<file path="src/rtl/demux_buf_pkg.sv">
// demux_buf_pkg: shared widths, select encodings and pointer/count sizing for demux_buf.
package demux_buf_pkg;
  localparam int WIDTH_DEF = 32;
  localparam logic SEL_WB = 1'b0;
  localparam logic SEL_MEM = 1'b1;
  function automatic int ptr_w(input int depth);
    return $clog2(depth);
  endfunction
  function automatic int cnt_w(input int depth);
    return $clog2(depth) + 1;
  endfunction
endpackage

</file>
<file path="src/rtl/demux_buf_sync_fifo.sv">
// sync_fifo: registered-output synchronous FIFO with occupancy count.
module sync_fifo
  import demux_buf_pkg::*;
#(
  parameter int WIDTH = WIDTH_DEF,
  parameter int DEPTH = 2
) (
  input  logic                      clk,
  input  logic                      rst,
  input  logic                      push,
  input  logic                      pop,
  input  logic [WIDTH-1:0]          din,
  output logic [WIDTH-1:0]          dout,
  output logic                      full,
  output logic                      empty,
  output logic [cnt_w(DEPTH)-1:0]   count
);
  localparam int PW = ptr_w(DEPTH);
  localparam int CW = cnt_w(DEPTH);
  logic [WIDTH-1:0] mem [DEPTH];
  logic [PW-1:0] head, tail;
  logic do_push, do_pop;
  assign full = count == CW'(DEPTH);
  assign empty = count == '0;
  assign do_push = push && !full;
  assign do_pop = pop && !empty;
  assign dout = mem[head];
  always_ff @(posedge clk) begin
    if (rst) begin
      head <= '0;
      tail <= '0;
      count <= '0;
      for (int i = 0; i < DEPTH; i++) mem[i] <= '0;
    end else begin
      if (do_push) begin
        mem[tail] <= din;
        tail <= tail + PW'(1);
      end
      if (do_pop) head <= head + PW'(1);
      count <= count + CW'(do_push) - CW'(do_pop);
    end
  end
endmodule

</file>
<file path="src/rtl/demux_buf.sv">
// demux_buf: steers one valid/ready stream into two independently buffered outputs.
module demux_buf
  import demux_buf_pkg::*;
#(
  parameter int WIDTH = WIDTH_DEF,
  parameter int DEPTH = 2
) (
  input  logic                     clk,
  input  logic                     rst,
  input  logic                     in_valid,
  input  logic                     in_sel,
  input  logic [WIDTH-1:0]         in_data,
  output logic                     in_ready,
  output logic                     out0_valid,
  output logic [WIDTH-1:0]         out0_data,
  input  logic                     out0_ready,
  output logic                     out1_valid,
  output logic [WIDTH-1:0]         out1_data,
  input  logic                     out1_ready,
  output logic [cnt_w(DEPTH)-1:0]  cnt0,
  output logic [cnt_w(DEPTH)-1:0]  cnt1
);
  logic full0, full1, empty0, empty1, push0, push1;
  // Acceptance looks only at the target FIFO's fullness, never at a same-cycle pop.
  assign in_ready = !rst && (in_sel == SEL_MEM ? !full1 : !full0);
  assign push0 = in_valid && in_ready && in_sel == SEL_WB;
  assign push1 = in_valid && in_ready && in_sel == SEL_MEM;
  assign out0_valid = !empty0;
  assign out1_valid = !empty1;
  sync_fifo #(.WIDTH(WIDTH), .DEPTH(DEPTH)) u_fifo0 (
    .clk(clk), .rst(rst), .push(push0), .pop(out0_ready), .din(in_data),
    .dout(out0_data), .full(full0), .empty(empty0), .count(cnt0)
  );
  sync_fifo #(.WIDTH(WIDTH), .DEPTH(DEPTH)) u_fifo1 (
    .clk(clk), .rst(rst), .push(push1), .pop(out1_ready), .din(in_data),
    .dout(out1_data), .full(full1), .empty(empty1), .count(cnt1)
  );
endmodule

</file>
<file path="config.mk">
export PLATFORM = asap7
export DESIGN_NAME = demux_buf
export DESIGN_NICKNAME = d
export VERILOG_FILES = /design/src/rtl/demux_buf_pkg.sv /design/src/rtl/demux_buf_sync_fifo.sv /design/src/rtl/demux_buf.sv
export SDC_FILE = /design/constraint.sdc
export NUM_CORES = 1
export LEC_CHECK = 0
export ABC_CLOCK_PERIOD_IN_PS = 292
export BUFFER_PORTS_ARGS = -buffer_cell BUFx2_ASAP7_75t_R
export CAP_MARGIN = 10
export CORE_UTILIZATION = 58
export CORNER = TC
export DETAILED_ROUTE_END_ITERATION = 8
export GPL_TIMING_DRIVEN = 1
export PLACE_DENSITY = 0.82
export SLEW_MARGIN = 5
export SYNTH_ARGS = -nofsm -noshare
export SYNTH_HDL_FRONTEND = slang
export SYNTH_SLANG_ARGS = --single-unit
</file>
<file path="constraint.sdc">
# times in ps, capacitances in fF
create_clock -name clk -period 292 [get_ports clk]
set_clock_uncertainty 5 [all_clocks]
set_input_delay 43.8 -clock clk [delete_from_list [all_inputs] [get_ports clk]]
set_output_delay 43.8 -clock clk [all_outputs]
set_load 5 [all_outputs]
</file>
==> results of run 1 <==
[synthesized netlist by cell type (4+ instances only)]
cell type / instances
INVx1: 71
AO21x2: 60
AO21x1: 71
OR3x1: 5
AOI21x1: 5
NAND2x1: 71
AND3x1: 132
BUFx4f: 4
DFFHQNx1: 138
BUFx6f: 13
BUFx2: 52
NOR2x1: 130
OA211x2: 4
OA21x2: 71
[metal layers]
layer | wire (um) | vias to the layer above | part of all wire | track usage
M1 | - | 3009 | - | -
M3 | 1150 | 500 | 0.51 | 0.246
M7 | 0 | - | 0 | 0
M6 | 0 | 0 | 0 | 0
M2 | 798 | 4029 | 0.35 | 0.260
M5 | 62 | 0 | 0.028 | 0.0307
M4 | 240 | 77 | 0.11 | 0.0333
[area by class of cell]
type | instances | area [um2] | area share
tap | 96 | 2.80 | 0.0221
inverter | 74 | 3.31 | 0.0261
clock inverter | 3 | 0.219 | 0.00172
timing repair buffer | 181 | 21.2 | 0.167
sequential | 138 | 40.3 | 0.317
multi-input combinational | 558 | 54.0 | 0.425
clock buffer | 28 | 5.15 | 0.0406
[worst max-delay path: stages (launching register included)]
cell	delay, ps
DFFHQNx2	64
BUFx12f	27
BUFx16f	25
NAND2x2	11
OA21x2	26
BUFx6f	20
[sequential cells by signal, summed over array words and instances (netlist names), named ones only]
register,cells
u_fifo0.mem,64
u_fifo1.mem,64
u_fifo0.count,2
u_fifo1.count,2
u_fifo0.head,1
u_fifo0.tail,1
u_fifo1.head,1
u_fifo1.tail,1
[worst min path at each step]
| stage | from | end | slack [ps] | cells past startpoint |
|---|---|---|---|---|
| after global placement | u_fifo0.mem[1][22] | u_fifo0.mem[1][22] | 65 | 2 |
| after global routing | out0_ready | u_fifo0.count[1] | 4 | 4 |
| final | out0_ready | u_fifo0.count[1] | 8 | 4 |
| after CTS | out0_ready | u_fifo0.count[1] | 5 | 4 |
| after floorplan | out0_ready | u_fifo0.count[1] | 50 | 2 |
| after detailed placement | u_fifo0.mem[1][22] | u_fifo0.mem[1][22] | 65 | 2 |
[repair_timing]
item,CTS,global route
endpoints found under the setup margin,65,65
pin swaps,0,1
gates resized for setup,240,33
hold buffers,35,0
hold endpoints to repair,132,0
cloned,9,0
setup buffers,4,4
[kinds of logic after synthesis]
kind of cell           count (synthesis)  share of synthesized area
buffers and inverters                146                     0.0960
AO/OA/AOI/OAI                        212                      0.205
flip-flops                           138                      0.398
AND/OR/NAND/NOR                      346                      0.301
[stage by stage]
| stage | TNS (ps) | cells |
|---|---|---|
| 5_1_grt | -1484 | 1078 |
| 6_report | -876 | 1078 |
| 2_1_floorplan | 0 | 842 |
| 3_3_place_gp | 0 | 995 |
| 3_5_place_dp | 0 | 995 |
| 4_1_cts | -822 | 1074 |
[power groups by stage]
stage | Clock (uW) | Combinational (uW) | Sequential (uW)
6_report | 573 | 335 | 614
5_1_grt | 592 | 346 | 614
4_1_cts | 574 | 325 | 613
3_5_place_dp | 0 | 250 | 627
3_3_place_gp | 0 | 250 | 627
2_1_floorplan | 0 | 196 | 624
==> reports/qor.csv, run 1 <==
metric;value;unit
Reg power frac;0.403;
vias in the first global route;7058;
worst r2r dst;u_fifo1.mem[0][8];
Die Height;15.2;um
Die Wd;15.2;um
CTS tree;done;
PnR worst setup slack;-16.8;ps
largest net degree at the start of global routing;105;
commonest non-fill, non-tap cell in the layout;DFFHQNx1;
most frequent cells in the layout;DFFHQNx1 (136), AND3x1 (132), NOR2x1 (130);
Setup-failing EPs final;65;
fin crit period;309;ps
Fin. Hold Viols;0;
fin. max-slew vios;70;
Place WS;38.7;ps
drt total wl;2.25;mm
Sw Ratio;0.265;
Avg Inst Size Synth;0.120;um2
die area;231;um2
Clk Latency, worst-skew pair;82;ps
initial core utilization;0.592;
Unique masters post-synth;23;
Synth Instances;842;
worst reg-to-reg setup slack;11;ps
leading area contributor after synthesis;DFFHQNx1;
design area;127;um2
Synth Register Bits;138;
outcome;complete, but fails checks;
layout cell share with drive strength beyond 1;0.411;
syn_nets;880;
# rows;48;
Tot GR Track Use;0.117;
Startpoint Class;register;
Synth top area share;0.398;
Residual DRC;0;
internal cell power;1120;uW
pwr/cell area;12000;nW/um2
Synth area leaders;DFFHQNx1 (40%), AND3x1 (11%), NOR2x1 (11%);
DR vias;7615;
Fillers;795;
post-layout util;0.743;
Post-DP Area;108;um2
clk root buf;BUFx4;
detailed placement HPWL;1.29;mm
post-layout total power;1520;uW
Num CTS Buffers;17;
CP Data Required Time;243;ps
clock network power share;0.376;
Post-Syn Area;101;um2
Iter 0 DRT Violations;184;
Layout area overhead;25.4;%
leakage;0.140;uW
crit share post-route;1.06;
max-cap violations;0;
# IOs;109;
DRT Pass-1 Iters;4;
WP data arrival;260;ps
global-route wire length before repair;3.47;mm
Slew @ Worst Pin;380;ps
combinational share of power;0.220;
Yosys warning total;1;
core box area;171;um2
sequential share of the synthesized area;0.398;
WL per Instance;2.09;um
RSZ-0062 raised after global routing;true;
fmax;3.24;GHz
clock sink count;138;
PortBufs;108;
gpl congestion;0.555;
number of diodes;0;
post-DR vias/cell;7.06;
htree depth;4;
Min-Delay Path Class;in -> reg;
CP Capture Type;primary output;
Setup CP Type;reg -> out;
Main synth FF type;DFFHQNx1;
Max Buffers Root-to-Sink;2;
Worst Reg-to-Reg Cells;5;
Worst Path Max Fanout;7;
GRT Residual Overflow;0;
Worst-path clk slew;13;ps
Final ANT Viol Nets;0;
violated checks;slew limit, setup timing;
fraction of registers with async set/reset;0;
R2R Path Start;u_fifo1.count[0];
CP Capture Point;out0_data[19];
nets;1008;
Worst VDD drop;0.00411;V
worst hold slack;8.13;ps
Slew HR;-0.189;
Sw Pwr;404;uW
Note: power is estimated with default switching activity, not from simulation.
==> inputs of run 2 (changes only) <==
--- a/config.mk
+++ b/config.mk
@@ -10,6 +10,7 @@
 export CAP_MARGIN = 10
 export CORE_UTILIZATION = 58
 export CORNER = TC
+export CTS_BUF_LIST = BUFx8_ASAP7_75t_R BUFx16f_ASAP7_75t_R
 export DETAILED_ROUTE_END_ITERATION = 8
 export GPL_TIMING_DRIVEN = 1
 export PLACE_DENSITY = 0.82
==> reports/qor.csv, run 2 (synthesized netlist as in run 1, its figures left out) <==
metric;value;unit;change
CTS tree;done;;
Setup CP Type;reg -> out;;
most frequent cells in the layout;DFFHQNx1 (136), AND3x1 (132), NOR2x1 (130);;
setup TNS;-455;ps;+422 ps
Reg power frac;0.372;;-0.031
WL per Instance;2.11;um;+1.2%
layout cell share with drive strength beyond 1;0.384;;-0.0271
Slew HR;0.318;;+0.507
commonest non-fill, non-tap cell in the layout;DFFHQNx1;;
vias in the first global route;6976;;-1.2%
internal cell power;1230;uW;+9.7%
leakage;0.139;uW;-0.72%
violated checks;setup timing;;
Layout area overhead;24.1;%;
htree depth;4;;unchanged
detailed placement HPWL;1.29;mm;unchanged
largest net degree at the start of global routing;105;;unchanged
post-DR vias/cell;7.20;;+1.9%
Setup-failing EPs final;65;;unchanged
Worst-path clk slew;12;ps;about the same
initial core utilization;0.592;;unchanged
Residual DRC;0;;unchanged
design area;126;um2;-1.1%
Tot GR Track Use;0.117;;-0.000288
Sw Pwr;430;uW;+6.5%
core box area;171;um2;unchanged
outcome;complete, but fails checks;;
Slew @ Worst Pin;218;ps;-162 ps
Num CTS Buffers;17;;unchanged
max-cap violations;0;;unchanged
fin. max-slew vios;0;;-100%
clock sink count;138;;unchanged
pwr/cell area;13200;nW/um2;+10%
WP data arrival;255;ps;-5 ps
fin crit period;304;ps;-5.21 ps
Worst VDD drop;0.00546;V;+33%
PortBufs;108;;unchanged
clock network power share;0.434;;+0.058
Iter 0 DRT Violations;214;;+16%
Die Wd;15.2;um;unchanged
nets;981;;-2.7%
die area;231;um2;unchanged
DRT Pass-1 Iters;3;;-1
drt total wl;2.22;mm;-1.3%
crit share post-route;1.04;;-0.0178
Fin. Hold Viols;0;;unchanged
global-route wire length before repair;3.45;mm;-0.63%
Post-DP Area;108;um2;unchanged
Place WS;38.7;ps;unchanged
# IOs;109;;unchanged
Min-Delay Path Class;in -> reg;;
clk root buf;BUFx8;;
fmax;3.29;GHz;+1.7%
# rows;48;;unchanged
Final ANT Viol Nets;0;;unchanged
CP Data Required Time;243;ps;about the same
GRT Residual Overflow;0;;unchanged
Startpoint Class;register;;
combinational share of power;0.194;;-0.026
DR vias;7562;;-0.70%
PnR worst setup slack;-11.6;ps;+5.21 ps
post-layout util;0.735;;-0.00803
Worst Path Max Fanout;8;;+1
Max Buffers Root-to-Sink;2;;unchanged
Clk Latency, worst-skew pair;77;ps;-6 ps
Regs by FF count;u_fifo0.mem (64), u_fifo1.mem (64);;
Sw Ratio;0.260;;-0.00559
number of diodes;0;;unchanged
RSZ-0062 raised after global routing;true;;
gpl congestion;0.555;;unchanged
CP Capture Type;primary output;;
Die Height;15.2;um;unchanged
## run 2: final cells by class
type	instances	area [um2]
Multi-Input combinational cell	558	53.5
Clock buffer	23	6.50
Fill cell	825	45.2
Sequential cell	138	40.3
Timing Repair Buffer	154	18.7
Inverter	74	3.31
Clock inverter	8	0.481
Tap cell	96	2.80
## run 2: per-layer routing
| layer | wire length (um) | up-vias | share of wire | GRT usage |
|---|---|---|---|---|
| M1 | - | 2955 | - | - |
| M6 | 0 | 0 | 0 | 0 |
| M3 | 1130 | 542 | 0.51 | 0.243 |
| M7 | 0 | - | 0 | 0 |
| M4 | 269 | 72 | 0.12 | 0.0366 |
| M5 | 54 | 0 | 0.024 | 0.0297 |
| M2 | 768 | 3993 | 0.35 | 0.261 |
## run 2: final timing paths
check / start / end / cells after the start / slack [ps]
worst max-delay path: register / out1_data[26] / 5 / -12
worst min-delay path: in_data[27] / u_fifo1.mem[1][27] / 3 / 0.6
worst max register to register: u_fifo1.count[0] / u_fifo1.mem[0][12] / 6 / 6
worst min register to register: u_fifo1.tail / u_fifo1.tail / 2 / 66
## run 2: critical path, cell delays in order, from the launching register on
cell and delay [ps]:
DFFHQNx2 58, BUFx6f 28, BUFx12f 25, NAND2x2 13
OA21x2 25, BUFx6f 19
## run 2: power groups by stage
stage          Sequential [uW]  Clock, uW  Combinational [uW]
2_1_floorplan              624          0                 196
3_3_place_gp               627          0                 250
3_5_place_dp               627          0                 250
4_1_cts                    615        720                 318
5_1_grt                    616        741                 332
6_report                   616        719                 322
## run 2: timing repair
item                                   4_1_cts  5_1_grt
setup endpoints to repair                   65       65
endpoints found under the hold margin        5        5
cloned                                       9        0
setup buffers                                5        3
gates resized for setup                    236       16
hold buffers                                 4        4
## run 2: stage by stage
step / hold WS (ps) / total power, uW / instances
final: 0.600 / 1660 / 1051
after floorplan: 50.5 / 821 / 842
after global routing: 0.283 / 1690 / 1051
after global placement: 64.9 / 876 / 995
after CTS: 0.300 / 1650 / 1044
after detailed placement: 65.4 / 877 / 995
